$ cat config.mk
export PLATFORM = asap7
export DESIGN_NAME = half_argmax_seq
export DESIGN_NICKNAME = d
export VERILOG_FILES = /design/src/rtl/half_pkg.sv /design/src/rtl/half_gt.sv /design/src/rtl/half_argmax_seq.sv
export SDC_FILE = /design/constraint.sdc
export NUM_CORES = 1
export LEC_CHECK = 0
export BUFFER_PORTS_ARGS = -buffer_cell BUFx3_ASAP7_75t_R
export CAP_MARGIN = 30
export CORE_ASPECT_RATIO = 1.1
export CORE_UTILIZATION = 45
export CORNER = TC
export CTS_CLUSTER_DIAMETER = 8
export DETAILED_ROUTE_END_ITERATION = 8
export PLACE_DENSITY = 0.8
export SLEW_MARGIN = 0
export SYNTH_ARGS = -nofsm -noshare
export SYNTH_HDL_FRONTEND = slang
export SYNTH_SLANG_ARGS = --single-unit
$ cat constraint.sdc
# times in ps, capacitances in fF
create_clock -name clk -period 310 [get_ports clk]
set_input_delay 15.5 -clock clk [delete_from_list [all_inputs] [get_ports clk]]
set_output_delay 15.5 -clock clk [all_outputs]
set_load 0.5 [all_outputs]
$ cat src/rtl/half_pkg.sv
// Shared half-precision field constants, the argmax FSM state type and a NaN test.
package half_pkg;

  localparam int HALF_SIGN_BIT = 15;
  localparam int HALF_EXP_MSB  = 14;
  localparam int HALF_EXP_LSB  = 10;
  localparam int HALF_MANT_MSB = 9;
  localparam int HALF_MANT_LSB = 0;

  localparam logic [15:0] HALF_QNAN = 16'h7E00;

  typedef enum logic [1:0] {
    IDLE = 2'd0,
    RUN  = 2'd1,
    DONE = 2'd2
  } argmax_state_t;

  function automatic logic is_nan(input logic [15:0] h);
    return (h[HALF_EXP_MSB:HALF_EXP_LSB] == 5'h1F) &&
           (h[HALF_MANT_MSB:HALF_MANT_LSB] != 10'h000);
  endfunction

endpackage

$ cat src/rtl/half_gt.sv
// Combinational half-precision strict greater-than: gt = (a > b).
// Signed zeros are ordered (+0 > -0); NaNs are treated as plain bit patterns.
module half_gt
  import half_pkg::*;
(
  input  logic [15:0] a,
  input  logic [15:0] b,
  output logic        gt
);

  logic [14:0] w_mag_a;
  logic [14:0] w_mag_b;

  assign w_mag_a = a[HALF_EXP_MSB:HALF_MANT_LSB];
  assign w_mag_b = b[HALF_EXP_MSB:HALF_MANT_LSB];

  // {exp,mant} is monotonic in magnitude, so a plain unsigned compare orders it.
  always_comb begin
    if (a[HALF_SIGN_BIT] != b[HALF_SIGN_BIT]) begin
      gt = b[HALF_SIGN_BIT];
    end else if (!a[HALF_SIGN_BIT]) begin
      gt = (w_mag_a > w_mag_b);
    end else begin
      gt = (w_mag_a < w_mag_b);
    end
  end

endmodule

$ cat src/rtl/half_argmax_seq.sv
// Streaming argmax over a half-precision vector with a held result handshake.
// Define HALF_ARGMAX_NAN_EN to skip NaN elements and report them on nan_seen.
module half_argmax_seq
  import half_pkg::*;
#(
  parameter int LEN_MAX = 256,
  parameter int IDX_W   = $clog2(LEN_MAX)
) (
  input  logic             clk,
  input  logic             rstn,
  input  logic             start,
  input  logic [IDX_W:0]   cfg_len,
  output logic             busy,
  input  logic             s_valid,
  output logic             s_ready,
  input  logic [15:0]      s_data,
  output logic             m_valid,
  input  logic             m_ready,
  output logic [15:0]      m_max,
  output logic [IDX_W-1:0] m_idx,
  output logic             len_err,
  output logic             nan_seen
);

  argmax_state_t    r_state;
  argmax_state_t    w_state_nxt;
  logic [IDX_W:0]   r_len;
  logic [IDX_W:0]   r_cnt;
  logic [15:0]      r_max;
  logic [IDX_W-1:0] r_idx;
  logic             r_have;
  logic             r_len_err;

  logic w_len_ok;
  logic w_acc;
  logic w_last;
  logic w_nan;
  logic w_gt;
  logic w_load;

  assign w_len_ok = (cfg_len != '0) && (cfg_len <= (IDX_W+1)'(LEN_MAX));
  assign w_acc    = (r_state == RUN) && s_valid;
  assign w_last   = (r_cnt == r_len - 1'b1);
  assign w_load   = w_acc && !w_nan && (!r_have || w_gt);

  half_gt u_gt (
    .a  (s_data),
    .b  (r_max),
    .gt (w_gt)
  );

  // NOTE: synchronous reset is used here because the surrounding codebase resets
  // this way; rstn is therefore only sampled on the rising clock edge.
  always_ff @(posedge clk) begin
    if (!rstn) r_state <= IDLE;
    else       r_state <= w_state_nxt;
  end

  // NOTE: every always_comb output gets a default first so no path infers a latch.
  always_comb begin
    w_state_nxt = r_state;
    unique case (r_state)
      IDLE: if (start)            w_state_nxt = w_len_ok ? RUN : DONE;
      RUN:  if (w_acc && w_last)  w_state_nxt = DONE;
      DONE: if (m_ready)          w_state_nxt = IDLE;
      default:                    w_state_nxt = IDLE;
    endcase
  end

  // NOTE: sequential state uses non-blocking assignments so every register sees
  // the pre-edge values of the others, independent of statement order.
  always_ff @(posedge clk) begin
    if (!rstn) begin
      r_len     <= '0;
      r_cnt     <= '0;
      r_max     <= 16'h0000;
      r_idx     <= '0;
      r_have    <= 1'b0;
      r_len_err <= 1'b0;
    end else if (r_state == IDLE && start) begin
      r_len     <= cfg_len;
      r_cnt     <= '0;
      r_idx     <= '0;
      r_have    <= 1'b0;
      r_len_err <= !w_len_ok;
`ifdef HALF_ARGMAX_NAN_EN
      // Preloaded so an all-NaN vector reports a quiet NaN at index 0.
      r_max     <= w_len_ok ? HALF_QNAN : 16'h0000;
`else
      r_max     <= 16'h0000;
`endif
    end else if (w_acc) begin
      r_cnt <= r_cnt + 1'b1;
      if (w_load) begin
        r_max  <= s_data;
        r_idx  <= r_cnt[IDX_W-1:0];
        r_have <= 1'b1;
      end
    end
  end

`ifdef HALF_ARGMAX_NAN_EN
  logic r_nan_seen;

  assign w_nan = is_nan(s_data);

  always_ff @(posedge clk) begin
    if (!rstn)                         r_nan_seen <= 1'b0;
    else if (r_state == IDLE && start) r_nan_seen <= 1'b0;
    else if (w_acc && w_nan)           r_nan_seen <= 1'b1;
  end

  assign nan_seen = r_nan_seen;
`else
  assign w_nan    = 1'b0;
  assign nan_seen = 1'b0;
`endif

  assign busy    = (r_state != IDLE);
  assign s_ready = (r_state == RUN);
  assign m_valid = (r_state == DONE);
  assign m_max   = r_max;
  assign m_idx   = r_idx;
  assign len_err = r_len_err;

endmodule

# Word level (Yosys, flattened, before mapping)
# Cells that the tools add are included.
# classes
magnitude_cmp	3
bitwise_logic	1
n_mux	7
reduce_logical	14
eq_ne	7
add_sub_neg	2
# ops
op	n
$gt 15x15->1	1
$lt 15x15->1	1
$add 9x1->9 const B	1
$eq 9x9->1	1
$le 9x9->1 const B	1
$reduce_bool 9->1	1
$sub 9x1->9 const B	1
$mux 2	4
$pmux 2 s3	1
$logic_and 1x1->1	5
$ne 2x1->1 const B	2
$reduce_and 3->1	1
$eq 2x1->1 const B	1
$eq 2x2->1 const B	1
$logic_not 1->1	2
$logic_not 2->1	1
$mux 1	2
$ne 2x2->1 const B	1
$reduce_and 2->1	1
$reduce_bool 2->1	1
$reduce_or 2->1	1
$logic_or 1x1->1	1
$ne 1x1->1	1
$not 1->1	1
# word_totals
input_bits	30
register_bits	46
output_inout_bits	29

# Depth between registers and ports, before layout
# Gate-level depths: netlist of the first run.
# logic_depth
ltp_word	6
mapped_depth	9
mapped_depth_nobuf	8

# Modules after synthesis
# From an unflattened synthesis of the first run, not the netlist that was laid out.
# unflattened
cells_unflattened	310
area_unflattened_um2	37.587
# by_module_without_submodules
mod	n_inst	cells_per_inst	area_each_um2	seq_area_each_um2
half_argmax_seq	1	247	31.537	13.414
half_gt	1	63	6.051	0.000

# Least setup slack after synthesis of the first run
# OpenSTA, ideal clock, no wires.
# synth_timing
path_type	reg2reg
from	reg r_state[1]
to	reg r_cnt[7]
setup_ps	17.4
synth_period_minus_slack_ps	348.5
slack_ps	-38.5
t_arrival_ps	331.1
path_stages_with_launch	9
required_ps	292.6
n_path_buf	0
cell_sequence	DFFHQNx1 INVx2 OR3x1 OR3x1 OR3x1 OR2x2 OR3x1 XNOR2x2 AND2x2
# synth_via
elab_chain_len	3
word_cells_on_any_way	5
cone_classes	1 x eq/ne; 4 x reduce/logical
# synth_lines
item	line_no	rtl
start: declaration	half_argmax_seq.sv:25	argmax_state_t r_state;
start signal: assignment	half_argmax_seq.sv:56	else r_state <= w_state_nxt;
$logic_not 2->1	half_argmax_seq.sv:80	end else if (r_state == IDLE && start) begin
$logic_and 1x1->1	half_argmax_seq.sv:80	
$reduce_or 2->1 (no source line)	n/a	
end signal: assignment	half_argmax_seq.sv:93	r_cnt <= r_cnt + 1'b1;
end: declaration	half_argmax_seq.sv:28	logic [IDX_W:0] r_cnt;
# Parallel ways exist; a longest one is shown, timed or not.
# A chain may end at the register's enable or synchronous reset.

# Worst setup path after layout of the first run
# layout_timing
from	reg r_max[11], in the netlist m_max[11]
to	reg r_max[1], in the netlist m_max[1]
# layout_via
elab_chain_len	6
word_cells_on_any_way	7
cone_classes	2 x order compare; 2 x mux; 3 x reduce/logical
# layout_lines
item	line_no	rtl
start: declaration	half_argmax_seq.sv:29	logic [15:0] r_max;
start signal: assignment	half_argmax_seq.sv:95	r_max <= s_data;
$gt 15x15->1 or $lt 15x15->1 (tied branches)	half_gt.sv:22, half_gt.sv:24	
$mux 1 *	half_gt.sv:21	end else if (!a[HALF_SIGN_BIT]) begin
$mux 1 *	half_gt.sv:19	if (a[HALF_SIGN_BIT] != b[HALF_SIGN_BIT]) begin
$logic_or 1x1->1 *	half_argmax_seq.sv:44	assign w_load = w_acc && !w_nan && (!r_have || w_gt);
$logic_and 1x1->1 *	half_argmax_seq.sv:44	
$reduce_and 2->1 (no source line) *	n/a	
# Mark *: on every way between the ends. The rest lies on a longest branch, timed or not.

==> results of run 1 <==
-- per-stage QoR --
stage,util,hold slack [ps],area [um2]
floorplan,-,34.9,38.2
global placement,0.578,46.1,47.2
detailed placement,0.578,46.4,47.2
CTS,0.636,0.436,51.9
global route,0.645,0.234,52.7
finish,0.645,3.29,52.7
-- flip-flops by register name, summed over array words and instances, names as in the netlist --
name	flops
r_have	1
r_len	9
len_err	1
r_cnt	9
m_idx	8
r_state	2
m_max	16
-- timing repair --
action,4_1_cts,5_1_grt
setup buffers,3,3
endpoints found under the hold margin,28,6
gates resized for setup,2,1
setup endpoints to repair,26,27
hold buffers,44,6
pin swaps,5,5
gates cloned,1,0
-- final cells by class --
type                       count  area, um2  area share
inverter                      44       1.94      0.0368
clock buffer                   7       1.01      0.0191
tap                           70       2.04      0.0388
tie                            1     0.0437    0.000831
clock inverter                 1      0.102     0.00194
timing repair buffer         154       12.9       0.245
sequential                    46       13.4       0.255
multi-input combinational    188       21.2       0.403
-- worst max-delay path, delay by kind of cell, from the launching register on --
family	cells	cell delay, ps
xor gates and xnor gates	1	38
and+or+nand+nor	3	91
buffers and inverters	1	29
AOI/OAI and AO/OA	4	112
DFF	1	65
-- worst max path at each step --
stage	to	slack [ps]	depth (start not counted)
floorplan	r_cnt[7]	-36	8
global placement	m_max[4]	-32	9
detailed placement	m_max[4]	-34	9
CTS	m_idx[5]	-40	9
global route	m_max[7]	-53	9
finish	m_max[1]	-42	9
-- metal layers --
metal | global-route usage | routed length, um | up-vias
M4 | 0.0260 | 61 | 30
M5 | 0.0198 | 20 | 0
M7 | 0 | 0 | -
M2 | 0.161 | 281 | 1643
M3 | 0.175 | 402 | 129
M6 | 0 | 0 | 0
M1 | - | - | 1286
-- power by group through the flow --
stage / registers, mW / logic, mW / clock network, mW
after floorplan: 0.222 / 0.116 / 0
after global placement: 0.217 / 0.161 / 0
after detailed placement: 0.217 / 0.163 / 0
after CTS: 0.209 / 0.176 / 0.127
after global routing: 0.210 / 0.187 / 0.132
final: 0.209 / 0.178 / 0.126
-- cell families (layout without fill, tap and decap cells) --
group                    Yosys count  after routing  synth area share
AND/OR/NAND/NOR                  103            103             0.255
other                              1              1           0.00116
buffers and inverters             57            206            0.0938
flip-flops                        46             46             0.356
AO/OA/AOI/OAI                     62             62             0.196
adder cells (fa/ha/maj)            1              1           0.00349
XOR/XNOR                          22             22            0.0938
-- cells in the mapped netlist --
library cell and count:
INVx2 1, BUFx4f 1, AO22x1 5, DFFHQNx1 46
OA211x2 40, AND3x1 15, AND5x1 3, OR4x1 3
OA21x2 7, AO21x1 1, AOI22x1 1, AND4x1 3
NAND2x1 47, OR2x2 9, AND5x2 1, AOI211x1 1
OR5x1 2, AO221x1 1, INVx1 43, OAI21x1 2
OR3x1 11, NOR2x1 2, OA22x2 2, XNOR2x2 7
XOR2x2 15, AND2x2 5, BUFx12f 3, BUFx2 7
AO221x2 1, BUFx3 2, AOI21x1 1, MAJx2 1
NAND3x1 2, TIELOx1 1
==> summary.md, run 1 <==
| Metric | Value |
|---|---|
| Gate power share | `0.347` |
| Worst-Margin Slew | `112 ps` |
| H-tree depth | `2` |
| Hold Path Class | `input port to flip-flop` |
| Largest net degree at the start of global routing | `35` |
| VDD IR max | `2.91 mV` |
| Pins Over Slew Limit | `0` |
| Worst rel slew slack | `0.652` |
| Period utilisation layout | `1.13` |
| Synth Instances | `292` |
| # IOs | `59` |
| Synthesized area per cell | `about 0.13 um2` |
| Final hold viol count | `0` |
| Sw frac | `0.284` |
| Clock share of power | `0.246` |
| Max Clk Rate | `2.84 GHz` |
| Number of maximum-capacitance violations | `0` |
| Final Wtd Congestion | `0.520` |
| Tmin final | `352 ps` |
| Power per cell area | `between 9000 and 10000 nW/um2` |
| Failing checks | `setup timing` |
| DR iter-0 viols | `55` |
| Commonest non-fill, non-tap cell in the layout | `BUFx3` |
| Worst-Skew Late Latency | `59 ps` |
| Clock Pin Slew Worst Setup and Hold Paths | `around 48 ps` |
| Cell Count Post-Placement | `~450` |
| Count of state elements after synthesis | `46` |
| Critical Path RT | `356 ps` |
| Routed WL | `766 um` |
| Final #Nets | `470` |
| Fin worst setup slack | `-41.5 ps` |
| Starting Density | `0.461` |
| P_int | `0.367 mW` |
| Hold path endpoint | `m_max[2]` |
| Status | `finished with violations` |
| DP Worst Slack | `-34.2 ps` |
| Worst R2R Start | `m_max[11]` |
| Worst reg2reg endpoint | `m_max[1]` |
| Worst Setup SP | `m_max[11]` |
| Synthesized Nets | `322` |
| Crit end category | `flip-flop` |
| Max FO, Critical Path | `8` |
| Total number of vias | `around 3100` |
| Maximum clock path buffer count | `2` |
| Num CTS Buffers | `5` |
| Avg Vias per Cell | `6.04` |
| DP Wirelength | `543 um` |
| Leading area contributor after synthesis | `DFFHQNx1` |
| Setup crit start kind | `flip-flop` |
| Full die area | `124 um2` |
| Yosys warnings | `1` |
| CP max-delay cell | `DFFHQNx1` |
| Register area share after synthesis | `0.356` |
| Design Power | `0.513 mW` |
| Antenna Nets Post-Route | `0` |
| Sw power | `0.146 mW` |
| Worst EP arrival | `398 ps` |
| Cell variety after synth | `34` |
| Synth top area cells | `DFFHQNx1 36%, OA211x2 12%, NAND2x1 11%, XOR2x2 6.4%, INVx1 5.0%` |
| CTS tree | `built` |
| CTS Sinks | `46` |
| Unrepaired setup endpoints after global routing | `yes` |
| Die Width | `10.7 um` |
| R2r worst-path depth | `9` |
| Pleak | `approximately 53 nW` |
| Share of cells above drive strength 1 | `0.585` |
| Clock root buffer master | `BUFx2` |
| R2r setup slk | `-42 ps` |
| Core area | `81.6 um2` |
| Top-area cell type share of the netlist area | `0.356` |
| Fill cells | `between 400 and 500` |
| Final setup TNS | `-904 ps` |
| Die height | `11.6 um` |
| Crit-path max cell delay | `65 ps` |
| Overall routing resource usage | `0.0792` |
| Power share of the sequential group | `0.407` |
| Grt ovf | `0` |
| First-pass GRT wire length | `1320 um` |
| Post-Layout Cell Count | `511` |
| WHS Path Cells | `3` |
| Worst Setup Path Type | `flip-flop to flip-flop` |
| Vias in the first global route | `between 3000 and 4000` |
| P&R area growth vs syn | `39.9%` |
| Most frequent cells in the layout | `101 x BUFx3, 55 x BUFx2, 46 x DFFHQNx1` |
| Worst path cell trace | `XOR2x2 -> AND5x2 -> AND4x1 -> OA21x2 -> OAI21x1 -> AO221x2 -> BUFx6f -> NAND2x1 -> OA211x2` |
| Hold wc startpoint | `s_data[2]` |
| WL/cell | `~1.5 um` |
| DR DRC count | `0` |
| Cell area after synthesis | `between 30 and 40 um2` |
| Row count | `35` |
| Clk_skew | `7.11 ps` |
| N_diodes | `0` |
| Final setup vio count | `26` |
| DRT Pass-1 Iters | `4` |
| IO buf count | `between 50 and 60` |
Note: power is estimated with default switching activity, not from simulation.
==> run 2, diff against run 1 <==
--- a/config.mk
+++ b/config.mk
@@ -12,7 +12,7 @@
 export CORNER = TC
 export CTS_CLUSTER_DIAMETER = 8
 export DETAILED_ROUTE_END_ITERATION = 8
-export PLACE_DENSITY = 0.8
+export PLACE_DENSITY = 0.78
 export SLEW_MARGIN = 0
 export SYNTH_ARGS = -nofsm -noshare
 export SYNTH_HDL_FRONTEND = slang
==> constraint.sdc (replaced) <==
# times in ps, capacitances in fF
create_clock -name clk -period 360 [get_ports clk]
set_input_delay 18 -clock clk [delete_from_list [all_inputs] [get_ports clk]]
set_output_delay 18 -clock clk [all_outputs]
set_load 0.5 [all_outputs]
==> run 2 against run 1 <==
Combinational power fell by 23%. The run now ends clean. Clock skew down 0.55 ps. Utilization is 4.4 points lower. Non-clock buffer count decreased by 36. First-iteration DRC count is 31% higher.
==> summary.md, run 2 (synthesis gave the netlist of run 1 again) <==
| Metric | Value |
|---|---|
| Status | `finished clean` |
| Total number of vias | `2901` |
| First-pass GRT wire length | `approximately 1100 um` |
| Hold path endpoint | `m_max[5]` |
| DR iter-0 viols | `approximately 70` |
| Hold Path Class | `input port to flip-flop` |
| R2r setup slk | `5 ps` |
| Number of maximum-capacitance violations | `0` |
| Share of cells above drive strength 1 | `0.531` |
| P&R area growth vs syn | `30.3%` |
| Worst Setup Path Type | `flip-flop to flip-flop` |
| Final #Nets | `434` |
| Worst path cell trace | `AO22x1 -> OA211x2 -> OA21x2 -> OA21x2 -> OR3x1 -> AO221x2 -> BUFx6f -> NAND2x1 -> OA211x2` |
| Final setup TNS | `0 ps` |
| Hold wc startpoint | `s_data[5]` |
| Row count | `35` |
| Pleak | `47.0 nW` |
| Core area | `a little over 80 um2` |
| Avg Vias per Cell | `6.11` |
| Antenna Nets Post-Route | `0` |
| Tmin final | `355 ps` |
| Crit end category | `flip-flop` |
| Overall routing resource usage | `0.0660` |
| WHS Path Cells | `3` |
| Setup crit start kind | `flip-flop` |
| Period utilisation layout | `0.985` |
| Worst EP arrival | `400 ps` |
| CTS tree | `built` |
| Power per cell area | `8660 nW/um2` |
| # IOs | `59` |
| H-tree depth | `2` |
| Critical Path RT | `between 400 and 500 ps` |
| CTS Sinks | `46` |
| CP delay by family, top | `compound AO/OA/AOI/OAI gates` |
| R2r worst-path depth | `9` |
| Max FO, Critical Path | `20` |
| DP Wirelength | `490 um` |
| CP max-delay cell | `DFFHQNx1` |
| Util after Layout | `0.601` |
| CP Buf/Inv Count | `1` |
| Commonest non-fill, non-tap cell in the layout | `BUFx3` |
| Clock Pin Slew Worst Setup and Hold Paths | `around 47 ps` |
| Pins Over Slew Limit | `0` |
| Design Power | `0.425 mW` |
| Worst-Skew Late Latency | `58 ps` |
| Vias in the first global route | `2784` |
| Clk_skew | `6.56 ps` |
| Max reg flops | `16` |
| Max Clk Rate | `around 2.8 GHz` |
| Full die area | `124 um2` |
| Num CTS Buffers | `5` |
| Maximum clock path buffer count | `2` |
| Routed WL | `671 um` |
| Final hold viol count | `0` |
| DR DRC count | `0` |
| Die Width | `10.7 um` |
| Fill cells | `418` |
| Largest net degree at the start of global routing | `35` |
| Worst rel slew slack | `0.657` |
| Die height | `11.6 um` |
| Final non-filler cell area | `49.0 um2` |
| DRT Pass-1 Iters | `4` |
| WL/cell | `1.41 um` |
| Unrepaired setup endpoints after global routing | `yes` |
| N_diodes | `0` |
| Starting Density | `0.461` |
| Final setup vio count | `0` |
| Worst R2R Start | `m_max[4]` |
| Worst-Margin Slew | `110 ps` |
| Placed Area | `44.8 um2` |
| VDD IR max | `2.56 mV` |
| Worst reg2reg endpoint | `m_max[9]` |
| Final Wtd Congestion | `0.499` |
| IO buf count | `57` |
| Crit-path max cell delay | `roughly 74 ps` |
| Clock root buffer master | `BUFx2` |
| Grt ovf | `0` |
| Most frequent cells in the layout | `75 x BUFx3, 47 x NAND2x1, 46 x DFFHQNx1` |
run 2: cell types whose count changed in the layout (fill, tap and decap cells not counted):
cell,delta
BUFx3,-26
BUFx2,-10
NAND2x1,+5
NAND2x2,-5
AND3x1,+1
AND3x4,-1
AND5x1,+1
AND5x2,-1
BUFx4f,+1
BUFx6f,-1
run 2: final cells by class:
class | instances | area (um2) | share of cell area
Clock buffer | 7 | 1.01 | 0.0205
Clock inverter | 1 | 0.102 | 0.00208
Inverter | 44 | 1.94 | 0.0395
Multi-Input combinational cell | 188 | 20.6 | 0.421
Sequential cell | 46 | 13.4 | 0.273
Tap cell | 70 | 2.04 | 0.0416
Tie cell | 1 | 0.0437 | 0.000892
Timing Repair Buffer | 118 | 9.86 | 0.201
run 2: power breakdown:
group / total [mW] / switching (mW) / internal, mW
Combinational: 0.137 / 0.0558 / 0.0809
Clock: 0.108 / 0.0527 / 0.0551
Sequential: 0.180 / 0.0105 / 0.170
run 2: routing by layer:
metal  up-vias  routed length [um]  GRT usage
M7           -                   0          0
M6           0                   0          0
M5           0                  27     0.0215
M4          30                  57     0.0273
M3         134                 327      0.136
M2        1523                 259      0.136
M1        1214                   -          -
run 2: how the worst max path moves through the flow:
stage | cells after the start | slack [ps] | from | to
2_1_floorplan | 8 | 11 | r_state[1] | r_cnt[7]
3_3_place_gp | 9 | 11 | m_max[12] | m_max[4]
3_5_place_dp | 9 | 9 | m_max[12] | m_max[4]
4_1_cts | 9 | 5 | m_max[12] | m_idx[6]
5_1_grt | 9 | -1 | m_max[4] | m_idx[0]
6_report | 9 | 5 | m_max[4] | m_max[9]
run 2: per-stage QoR:
step           worst slack, ps  instances  hold WS (ps)
2_1_floorplan             11.5        292          37.4
3_3_place_gp              10.8        425          49.1
3_5_place_dp              9.46        425          49.7
4_1_cts                   5.04        462       0.00338
5_1_grt                  -1.02        475       -0.0539
6_report                  5.25        475          2.71
run 2: worst min-delay path: stages:
cell	delay, ps
BUFx2	15
BUFx3	18
OA211x2	30
run 2: repair_timing:
| action | CTS | global route |
|---|---|---|
| setup endpoints to repair | 0 | 16 |
| hold buffers | 29 | 11 |
| setup buffers | 0 | 2 |
| endpoints found under the hold margin | 28 | 11 |
| gates resized for setup | 0 | 2 |
==> run 3, diff against run 2 <==
--- a/config.mk
+++ b/config.mk
@@ -8,11 +8,13 @@
 export BUFFER_PORTS_ARGS = -buffer_cell BUFx3_ASAP7_75t_R
 export CAP_MARGIN = 30
 export CORE_ASPECT_RATIO = 1.1
+export CORE_MARGIN = 3
 export CORE_UTILIZATION = 45
 export CORNER = TC
 export CTS_CLUSTER_DIAMETER = 8
 export DETAILED_ROUTE_END_ITERATION = 8
 export PLACE_DENSITY = 0.78
+export SKIP_CTS_REPAIR_TIMING = 1
 export SLEW_MARGIN = 0
 export SYNTH_ARGS = -nofsm -noshare
 export SYNTH_HDL_FRONTEND = slang
==> run 3 against run 2 <==
Critical path depth is the same. Clock skew grew 1.0 ps. Maximum frequency is essentially flat. Power shrank 7.2%. Sequential power is essentially flat. Count of clock-buffer cells in the layout is the same. Clock power shrank 29%. Register-to-register slack is essentially flat. Global-route usage shrank 2.7 points. Utilization grew 0.34 points. Worst hold slack gained 0.58 ps.
==> summary.md, run 3 (synthesis gave the netlist of run 1 again) <==
| Metric | Value |
|---|---|
| P&R area growth vs syn | `28.1%` |
| Total number of vias | `2831` |
| Unrepaired setup endpoints after global routing | `yes` |
| Post-Layout Cell Count | `466` |
| Sw power | `0.118 mW` |
| R2r worst-path depth | `9` |
| Placed Area | `44.7 um2` |
| Worst reg2reg endpoint | `m_idx[1]` |
| DP Wirelength | `~600 um` |
| N_diodes | `0` |
| Design Power | `0.394 mW` |
| Pins Over Slew Limit | `0` |
| Worst Setup SP | `m_max[4]` |
| # IOs | `59` |
| Final setup TNS | `0 ps` |
| Util after Layout | `0.604` |
| Clk_skew | `7.59 ps` |
| DR DRC count | `0` |
| P_int | `0.277 mW` |
| Sw frac | `0.298` |
| VDD IR max | `~2.9 mV` |
| Final #Nets | `427` |
| Fill cells | `401` |
| DP Worst Slack | `11.5 ps` |
| Die Width | `approximately 15 um` |
| Fin Hold WS | `around 3.3 ps` |
| IO buf count | `57` |
| Pleak | `46.1 nW` |
| WL/cell | `1.70 um` |
| M4 GRT Util | `0.0270` |
| Status | `finished clean` |
| Row count | `34` |
| Core area | `79.8 um2` |
| Max reg flops | `16` |
| Worst R2R Start | `m_max[4]` |
| CTS tree | `built` |
| Crit end category | `flip-flop` |
| Grt ovf | `0` |
| Worst rel slew slack | `0.668` |
| DR iter-0 viols | `101` |
| Clock share of power | `0.194` |
| Starting Density | `0.472` |
| Avg Vias per Cell | `about 6.1` |
| R2r setup slk | `~5.2 ps` |
| Maximum clock path buffer count | `2` |
| M3 GRT Util | `0.0688` |
| Power per cell area | `8180 nW/um2` |
| Largest net degree at the start of global routing | `35` |
| Tmin final | `355 ps` |
| M2 usage | `0.0793` |
| Worst EP arrival | `between 400 and 500 ps` |
| Period utilisation layout | `0.985` |
| Commonest non-fill, non-tap cell in the layout | `BUFx3` |
| WHS Path Cells | `3` |
| Gr busiest metal | `M2` |
| Worst-Skew Late Latency | `57 ps` |
| Antenna Nets Post-Route | `0` |
| Clock Pin Slew Worst Setup and Hold Paths | `45 ps` |
| Share of cells above drive strength 1 | `0.525` |
| Max Clk Rate | `2.82 GHz` |
| Most frequent cells in the layout | `74 x BUFx3, 46 x NAND2x1, 46 x DFFHQNx1` |
| Final non-filler cell area | `48.2 um2` |
| Hold Path Class | `input port to flip-flop` |
| Full die area | `approximately 230 um2` |
| Overall routing resource usage | `0.0385` |
| Power share of the sequential group | `0.458` |
| Worst-Margin Slew | `106 ps` |
| Final setup vio count | `0` |
| Cell Count Post-Placement | `422` |
| DRT Pass-1 Iters | `3` |
| First-pass GRT wire length | `1170 um` |
| Critical Path RT | `406 ps` |
| CTS Sinks | `46` |
| Number of maximum-capacitance violations | `0` |
| Fin worst setup slack | `between 5 and 6 ps` |
| Setup crit start kind | `flip-flop` |
| Num CTS Buffers | `5` |
| Max FO, Critical Path | `20` |
| Die height | `roughly 16 um` |
| Gate power share | `0.348` |
| Final Wtd Congestion | `between 0.5 and 0.6` |
| Final hold viol count | `0` |
| H-tree depth | `2` |
| Worst Setup Path Type | `flip-flop to flip-flop` |
| CP endpoint | `m_idx[1]` |
| Routed WL | `790 um` |
| Vias in the first global route | `2571` |
| Clock root buffer master | `BUFx2` |
-- run 3: cell type report --
class                           instances  area, um2  share of cell area
Timing Repair Buffer                  111       9.43               0.196
Clock buffer                            7      0.598              0.0124
Tie cell                                1     0.0437            0.000907
Tap cell                               68       1.98              0.0411
Clock inverter                          1      0.102             0.00212
Inverter                               44       1.94              0.0402
Sequential cell                        46       13.4               0.278
Multi-Input combinational cell        188       20.7               0.429
-- run 3: power groups by stage --
stage	logic [mW]	registers [mW]	clock network, mW
global placement	0.128	0.188	0
floorplan	0.0957	0.190	0
detailed placement	0.130	0.188	0
CTS	0.130	0.181	0.0777
finish	0.137	0.180	0.0764
global route	0.145	0.182	0.0811
-- run 3: critical path: stages (launching register included) --
cell and delay, ps:
DFFHQNx1 76, AO22x1 34, OA211x2 37, OA21x2 24, OA21x2 26, OR3x1 27, AO221x2 42, BUFx6f 30
NAND2x1 15, OA211x2 27
-- run 3: per-layer routing --
metal | vias up | wire [um]
M2 | 1498 | 285
M5 | 0 | 43
M1 | 1200 | -
M6 | 0 | 0
M3 | 105 | 363
M7 | - | 0
M4 | 28 | 98
-- run 3: how the worst min path moves through the flow --
stage                    start    endpoint  slack [ps]
floorplan            s_data[0]    m_max[0]          37
global placement          rstn  r_state[1]          50
detailed placement        rstn  r_state[1]          49
CTS                       rstn  r_state[1]         -22
global route         s_data[9]    m_max[9]         0.5
finish              s_data[15]   m_max[15]           3
